File: src/rtl/sync_filter.sv
// Multi-channel input synchronizer with per-channel stable-count glitch filter
// and registered rise/fall pulses on the filtered level.

module sync_filter_lane #(
  parameter int   NSTAGES = 2,
  parameter int   FILTCNT = 4,
  parameter logic RST     = 1'b0
) (
  input  logic clk,
  input  logic reset_l,
  input  logic en,
  input  logic i,
  output logic o,
  output logic rise,
  output logic fall
);

  logic [NSTAGES-1:0] sync_q, sync_d;
  logic               s;
  logic               o_q, o_d;
  logic               rise_q, fall_q;

  always_comb begin
    sync_d    = sync_q;
    sync_d[0] = i;
    for (int k = 1; k < NSTAGES; k++) sync_d[k] = sync_q[k-1];
  end

  // Sync chain shifts every clock regardless of en.
  always_ff @(posedge clk or negedge reset_l) begin
    if (!reset_l) sync_q <= {NSTAGES{RST}};
    else          sync_q <= sync_d;
  end

  assign s = sync_q[NSTAGES-1];

  if (FILTCNT == 0) begin : g_bypass
    logic unused_en;
    assign unused_en = en;
    assign o_d       = s;
  end else begin : g_filt
    localparam int            CW   = $clog2(FILTCNT + 1);
    localparam logic [CW-1:0] LAST = CW'(FILTCNT - 1);

    logic [CW-1:0] cnt_q, cnt_d;

    // A mismatch must survive FILTCNT qualified samples; any agreement restarts it.
    always_comb begin
      cnt_d = cnt_q;
      o_d   = o_q;
      if (en) begin
        if (s == o_q) begin
          cnt_d = '0;
        end else if (cnt_q == LAST) begin
          o_d   = s;
          cnt_d = '0;
        end else begin
          cnt_d = cnt_q + 1'b1;
        end
      end
    end

    always_ff @(posedge clk or negedge reset_l) begin
      if (!reset_l) cnt_q <= '0;
      else          cnt_q <= cnt_d;
    end
  end

  always_ff @(posedge clk or negedge reset_l) begin
    if (!reset_l) begin
      o_q    <= RST;
      rise_q <= 1'b0;
      fall_q <= 1'b0;
    end else begin
      o_q    <= o_d;
      rise_q <= o_d & ~o_q;
      fall_q <= ~o_d & o_q;
    end
  end

  assign o    = o_q;
  assign rise = rise_q;
  assign fall = fall_q;

endmodule

module sync_filter #(
  parameter int               NCHAN     = 1,
  parameter int               NSTAGES   = 2,
  parameter int               FILTCNT   = 4,
  parameter logic [NCHAN-1:0] RESET_VAL = '0
) (
  input  logic             reset_l,
  input  logic             clk,
  input  logic             en,
  input  logic [NCHAN-1:0] i,
  output logic [NCHAN-1:0] o,
  output logic [NCHAN-1:0] rise,
  output logic [NCHAN-1:0] fall
);

  if (NSTAGES < 1) begin : g_bad_nstages
    $error("sync_filter: NSTAGES must be >= 1");
  end

  for (genvar g = 0; g < NCHAN; g++) begin : g_lane
    sync_filter_lane #(
      .NSTAGES (NSTAGES),
      .FILTCNT (FILTCNT),
      .RST     (RESET_VAL[g])
    ) u_lane (
      .clk     (clk),
      .reset_l (reset_l),
      .en      (en),
      .i       (i[g]),
      .o       (o[g]),
      .rise    (rise[g]),
      .fall    (fall[g])
    );
  end

endmodule

File: config.mk
export PLATFORM = ihp-sg13g2
export DESIGN_NAME = sync_filter
export DESIGN_NICKNAME = d
export VERILOG_FILES = /design/src/rtl/sync_filter.sv
export SDC_FILE = /design/constraint.sdc
export NUM_CORES = 1
export LEC_CHECK = 0
export BUFFER_PORTS_ARGS = -buffer_cell sg13g2_buf_2
export CAP_MARGIN = 20
export CORE_AREA = 20 20 83 86
export DETAILED_ROUTE_END_ITERATION = 7
export DIE_AREA = 0 0 103 106
export PLACE_DENSITY = 0.34
export SYNTH_ARGS = -nofsm -noshare
export SYNTH_HDL_FRONTEND = slang
export SYNTH_SLANG_ARGS = --single-unit
File: constraint.sdc
create_clock -name clk -period 1.06 [get_ports clk]
set_input_delay 0.212 -clock clk [delete_from_list [all_inputs] [get_ports clk]]
set_output_delay 0.212 -clock clk [all_outputs]
set_load 0.005 [all_outputs]
==> flow_metrics.env, run 1 <==
export IMPL_outcome="finished, final reports clean"
export IMPL_synth_cells=25
export IMPL_yosys_area_share_simple=0.147
export IMPL_start_util=0.150
export IMPL_p_per_area_nw_per_um2=1180
export IMPL_drtIter0Drc=6
export IMPL_crit_type="flop to flop"
export IMPL_die_area_um2=10900
export IMPL_drive_above_1_share=0.294
export IMPL_drt_pass1_iter_count=2
export IMPL_path_delay_family="simple AND/OR/NAND/NOR gates"
export IMPL_clkTransAtPathRegs_ps=50
export IMPL_clock_path_buffers=2
export IMPL_avgSynthCellArea_um2=22.6
export IMPL_hold_path_class="primary input to flop"
export IMPL_layout_common_cells="9 x buf_2, 8 x dfrbpq_1, 3 x nand2b_1, 3 x o21ai_1"
export IMPL_nNetsFinal=40
export IMPL_worstMarginPinSlew_ps=178
export IMPL_n_fill_cell=281
export IMPL_clock_skew_ps=5.01
export IMPL_multi_input_area_um2=163
export IMPL_track_usage=0.0139
export IMPL_drv_fanout=0
export IMPL_postCtsSetupBuffers=0
export IMPL_yosys_area_top_type="dfrbpq_1"
export IMPL_seqCellArea_um2=392
export IMPL_relSlewSlack=0.929
export IMPL_diodes=0
export IMPL_num_rows=16
export IMPL_postLayoutCoreUtil=0.172
export IMPL_rsz0062_at_grt="no"
export IMPL_synth_mux_area_frac=0.0673
export IMPL_slew_viol_final=0
export IMPL_period_needed_ps=750
export IMPL_max_clock_freq_ghz=1.33
export IMPL_drc=0
export IMPL_post_cts_resized=0
export IMPL_grt_pass1_wl_mm=1.42
export IMPL_die_h_um=106
export IMPL_hold_viol_final=0
export IMPL_cts_tree="built"
export IMPL_peakVddDrop_uv=1750
export IMPL_wirelength_um=863
export IMPL_dr_total_vias=196
export IMPL_ctsHoldBuffers=0
export IMPL_root_buffer="buf_2"
export IMPL_grt_max_degree=9
export IMPL_slowest_stage="dfrbpq_1"
export IMPL_coreArea_um2=3770
export IMPL_syn_nets=29
export IMPL_grt_pass1_vias=211
export IMPL_ys_seq_area_frac=0.692
export IMPL_reg2reg_slack_ps=310
export IMPL_cts_inserted_buffers=3
export IMPL_portBuffers=6
export IMPL_place_gp_congestion=0.482
export IMPL_clk_latency_ps=160
export IMPL_layout_commonest_cell="buf_2"
export IMPL_arrival_ps=800
export IMPL_antenna_found_initial=0
export IMPL_cts_sinks=8
export IMPL_syn_area_um2=566
export IMPL_crit_chain="and2_1 > nand3b_1 > mux2_1"
export IMPL_yosys_warnings=1
export IMPL_cp_num_buf_inv=0
export IMPL_cp_max_fo=5
export IMPL_drt_vias_per_instance=5.76
export IMPL_io_pins=7
export IMPL_area_growth_pct=14.4
export IMPL_synth_compound_area_frac=0.0481
export IMPL_cap_violations=0
export IMPL_synth_seq_cells=8
export IMPL_synth_comb_area_leader="simple AND/OR/NAND/NOR gates"
export IMPL_critPathLaunchType="flop"
export IMPL_synth_top_cell_area_share=0.692
export IMPL_worstSetupEndpointType="flop"
export IMPL_crit_required_ps=1110
export IMPL_drt_wirelength_per_cell_um=25.4
export IMPL_post_route_period_util=0.708
export IMPL_fp_dieW_um=103
export IMPL_finalSetupViolations=0
export IMPL_htreeDepth=1
export IMPL_ys_top_cells_by_area="dfrbpq_1 69%, nand2b_1 4.8%, o21ai_1 4.8%"
export IMPL_power_leakage_uw=0.196
export IMPL_globalRoute_totalOverflow=0
export IMPL_synth_xor_xnor_area_share=0.0256
export IMPL_tap_cell_count=0
export IMPL_synth_cell_types=11
export IMPL_slowest_delay_ps=220
export IMPL_fin_tns_setup_ps=0
export IMPL_detail_route_antenna_nets=0
## routing by layer
layer | global-route usage | wire length (µm) | part of all wire | vias to the layer above
Metal1 | - | - | - | 107
Metal2 | 0.0405 | 560 | 0.65 | 89
Metal3 | 0.0184 | 302 | 0.35 | 0
Metal4 | 0 | 0 | 0 | 0
Metal5 | 0 | 0 | 0 | -
## cells in the mapped netlist (all sizes together)
library cell and number:
and2 2, dfrbpq 8, inv 2, mux2 2, nand2 1, nand2b 3
nand3b 1, nor3 2, o21ai 3, xnor2 1
## flip-flops by register name, summed over array words and instances (netlist names)
name / cells
g_lane.u_lane.g_filt.cnt_q: 3
g_lane.u_lane.sync_q: 2
g_lane.u_lane.fall: 1
g_lane.u_lane.o: 1
g_lane.u_lane.rise: 1
## kinds of logic after synthesis
logic type	Yosys count
buffers and inverters	2
and+or+nand+nor	9
AOI/OAI and AO/OA	3
muxes	2
DFF	8
xor gates and xnor gates	1
## worst paths after layout
path                                             startpoint                               end  cells after the start
max                        g_lane[0].u_lane.g_filt.cnt_q[0]                g_lane[0].u_lane.o                      3
min                                                       i        g_lane[0].u_lane.sync_q[0]                      1
max reg2reg                g_lane[0].u_lane.g_filt.cnt_q[0]                g_lane[0].u_lane.o                      3
min reg2reg                      g_lane[0].u_lane.sync_q[0]        g_lane[0].u_lane.sync_q[1]                      0
max in group asynchronous                           reset_l             g_lane[0].u_lane.fall                      1
min in group asynchronous                           reset_l  g_lane[0].u_lane.g_filt.cnt_q[2]                      1
## power breakdown
part / internal, µW / total [µW] / switching (µW)
clock: 56.0 / 125 / 68.6
sequential: 484 / 519 / 35.1
combinational: 70.0 / 120 / 50.4
total: 610 / 764 / 154
## per-stage QoR
| step | hold slack [ps] | std cells | cell area [µm²] | setup slack, ps | total power [µW] |
|---|---|---|---|---|---|
| after floorplan | 184 | 25 | 566 | 372 | 601 |
| after global placement | 189 | 31 | 621 | 332 | 641 |
| after detailed placement | 188 | 31 | 621 | 324 | 648 |
| after CTS | 136 | 34 | 648 | 303 | 773 |
| after global routing | 117 | 34 | 648 | 238 | 810 |
| final | 138 | 34 | 648 | 310 | 764 |
## final cells by class
class / count / share of cell area
Clock buffer: 3 / 0.0420
Inverter: 2 / 0.0168
Multi-Input combinational cell: 15 / 0.252
Sequential cell: 8 / 0.605
Timing Repair Buffer: 6 / 0.0840
## worst reg2reg max path, stage by stage (launching register included)
cell,delay (ps)
dfrbpq_1,220
and2_1,120
nand3b_1,140
mux2_1,160
(Power assumes the default switching activity.)
==> run 2, diff against run 1 <==
ABC_AREA = 1   (was default)
clock period = 0.8 ns   (was 1.06 ns; I/O delays follow)
==> flow_metrics.env, run 2 <==
export IMPL_tap_cell_count=0
export IMPL_hold_depth=1
export IMPL_htreeDepth=1
export IMPL_metal2_usage=0.0221
export IMPL_portBuffers=6
export IMPL_largest_register_ffs=3
export IMPL_worst_path_stages=4
export IMPL_yosys_area_top_type="dfrbpq_1"
export IMPL_hold_path_class="primary input to flop"
export IMPL_fin_area_um2=644
export IMPL_drt_wirelength_per_cell_um=20.4
export IMPL_busiest_layer="Metal3"
export IMPL_drt_pass1_iter_count=2
export IMPL_io_pins=7
export IMPL_p_switching_uw=166
export IMPL_reg_top3="g_lane.u_lane.g_filt.cnt_q x3, g_lane.u_lane.sync_q x2"
export IMPL_antenna_found_initial=0
export IMPL_slew_viol_final=0
export IMPL_swShare=0.175
export IMPL_clock_skew_ps=1.67
export IMPL_place_gp_congestion=0.491
export IMPL_avgSynthCellArea_um2=19.4
export IMPL_drv_fanout=0
export IMPL_ys_flop_type="dfrbpq_1"
export IMPL_regMostFlops="g_lane.u_lane.g_filt.cnt_q"
export IMPL_outcome="finished, final reports clean"
export IMPL_crit_type="flop to flop"
export IMPL_syn_nets=33
export IMPL_relSlewSlack=0.951
export IMPL_drt_vias_per_instance=5.03
export IMPL_synth_most_common_cell="dfrbpq_1"
export IMPL_p_per_area_nw_per_um2=1470
export IMPL_post_route_period_util=0.798
export IMPL_drtIter0Drc=6
export IMPL_synth_cells=29
export IMPL_crit_chain="inv_1 > nand2_1 > nor2b_1 > nor3_1"
export IMPL_num_rows=16
export IMPL_reg2reg_from="g_lane[0].u_lane.o"
export IMPL_syn_area_um2=562
export IMPL_cts_inserted_buffers=3
export IMPL_clk_latency_ps=150
export IMPL_slowest_stage="dfrbpq_1"
export IMPL_drive_above_1_share=0.342
export IMPL_slowest_delay_ps=220
export IMPL_coreArea_um2=3770
export IMPL_grt_pass1_wl_mm=1.23
export IMPL_cp_num_buf_inv=1
export IMPL_globalRoute_totalOverflow=0
export IMPL_finalSetupViolations=0
export IMPL_synth_cell_types=9
export IMPL_drc=0
export IMPL_layout_common_cells="9 x buf_2, 8 x dfrbpq_1, 4 x inv_1, 4 x nand2_1, 4 x nor2_1"
export IMPL_hp_start="i"
export IMPL_clock_path_buffers=2
export IMPL_cp_max_fo=4
export IMPL_synth_seq_cells=8
export IMPL_layout_commonest_cell="buf_2"
export IMPL_arrival_ps=670
export IMPL_critPathLaunch="g_lane[0].u_lane.o"
export IMPL_cts_sinks=8
export IMPL_p_comb_frac=0.139
export IMPL_dpl_cell_area_um2=617
export IMPL_crit_required_ps=830
export IMPL_r2r_cells=4
export IMPL_cap_violations=0
export IMPL_die_area_um2=10900
export IMPL_p_int_uw=781
export IMPL_grt_pass1_vias=219
export IMPL_peakVddDrop_uv=3260
export IMPL_fp_dieW_um=103
export IMPL_ys_top_cells_by_count="8 x dfrbpq_1, 4 x inv_1, 4 x nand2_1, 4 x nor2_1"
export IMPL_p_seq_frac=0.702
export IMPL_start_util=0.149
export IMPL_grt_use_metal4=0
export IMPL_nNetsFinal=44
export IMPL_root_buffer="buf_2"
export IMPL_worstSetupEndpointType="flop"
export IMPL_area_growth_pct=14.5
export IMPL_dr_total_vias=191
export IMPL_critPathLaunchType="flop"
export IMPL_track_usage=0.0122
export IMPL_ys_top_cells_by_area="dfrbpq_1 70%, nand2_2 5.8%, nand2_1 5.2%"
export IMPL_ys_seq_area_frac=0.697
export IMPL_max_clock_freq_ghz=1.57
export IMPL_die_h_um=106
export IMPL_cts_tree="built"
export IMPL_detail_route_antenna_nets=0
export IMPL_path_delay_family="simple AND/OR/NAND/NOR gates"
export IMPL_grt_max_degree=9
export IMPL_dp_hpwl_um=624
export IMPL_metal3_usage=0.0260
export IMPL_reg2reg_slack_ps=160
export IMPL_worstMarginPinSlew_ps=124
export IMPL_power_leakage_uw=0.196
export IMPL_power_share_clock=0.159
export IMPL_yosys_warnings=1
export IMPL_post_cts_resized=0
export IMPL_clkTransAtPathRegs_ps=50
export IMPL_period_needed_ps=639
export IMPL_diodes=0
export IMPL_hold_viol_final=0
export IMPL_rsz0062_at_grt="no"
export IMPL_fin_tns_setup_ps=0
export IMPL_fin_hold_ws_ps=96.0
export IMPL_wirelength_um=776
export IMPL_ctsHoldBuffers=0
export IMPL_postCtsSetupBuffers=0
export IMPL_synth_top_cell_area_share=0.697
-- run 2: changes by cell type after synthesis, sizes merged, moves of 2 or more --
cell	before	now
nor2b	0	2
nor2	0	4
mux2	2	0
o21ai	3	0
nand2	1	7
and2	2	0
nand2b	3	0
inv	2	4
-- run 2: final cells by class --
cell class	count	area, µm²
clock buffers	3	27.2
fillers	279	3130
inverters	4	21.8
multi-input cells	17	149
flip-flops and latches	8	392
repair buffers	6	54.4
-- run 2: path summary, 6_finish.rpt --
check,to
min in group asynchronous,g_lane[0].u_lane.sync_q[0]
worst min register to register,g_lane[0].u_lane.sync_q[1]
worst max register to register,g_lane[0].u_lane.g_filt.cnt_q[0]
worst max-delay path,g_lane[0].u_lane.g_filt.cnt_q[0]
max in group asynchronous,g_lane[0].u_lane.rise
worst min-delay path,g_lane[0].u_lane.sync_q[0]
-- run 2: routing by layer --
metal / share of wire / up-vias / wire [µm]
Metal2: 0.49 / 78 / 383
Metal4: 0 / 0 / 0
Metal1: - / 113 / -
Metal3: 0.51 / 0 / 392
Metal5: 0 / - / 0
-- run 2: power groups by stage --
stage          clock network (µW)  logic, µW  registers (µW)
3_3_place_gp                    0        136             673
6_report                      151        132             665
5_1_grt                       179        152             670
3_5_place_dp                    0        136             673
4_1_cts                       160        136             665
2_1_floorplan                   0       89.3             668
-- run 2: kinds of logic (layout without fill, tap and decap cells) --
| logic type | after synthesis | count (layout) | synth area share |
|---|---|---|---|
| buffers and inverters | 4 | 13 | 0.0387 |
| and+or+nand+nor | 17 | 17 | 0.265 |
| DFF | 8 | 8 | 0.697 |
-- run 2: metrics by stage --
step / instances / power [µW] / util / setup slack, ps
after floorplan: 29 / 757 / - / 230
after global placement: 35 / 809 / 0.163 / 140
after detailed placement: 35 / 809 / 0.163 / 128
after CTS: 38 / 961 / 0.171 / 148
after global routing: 38 / 1000 / 0.171 / 84.9
final: 38 / 947 / 0.171 / 161
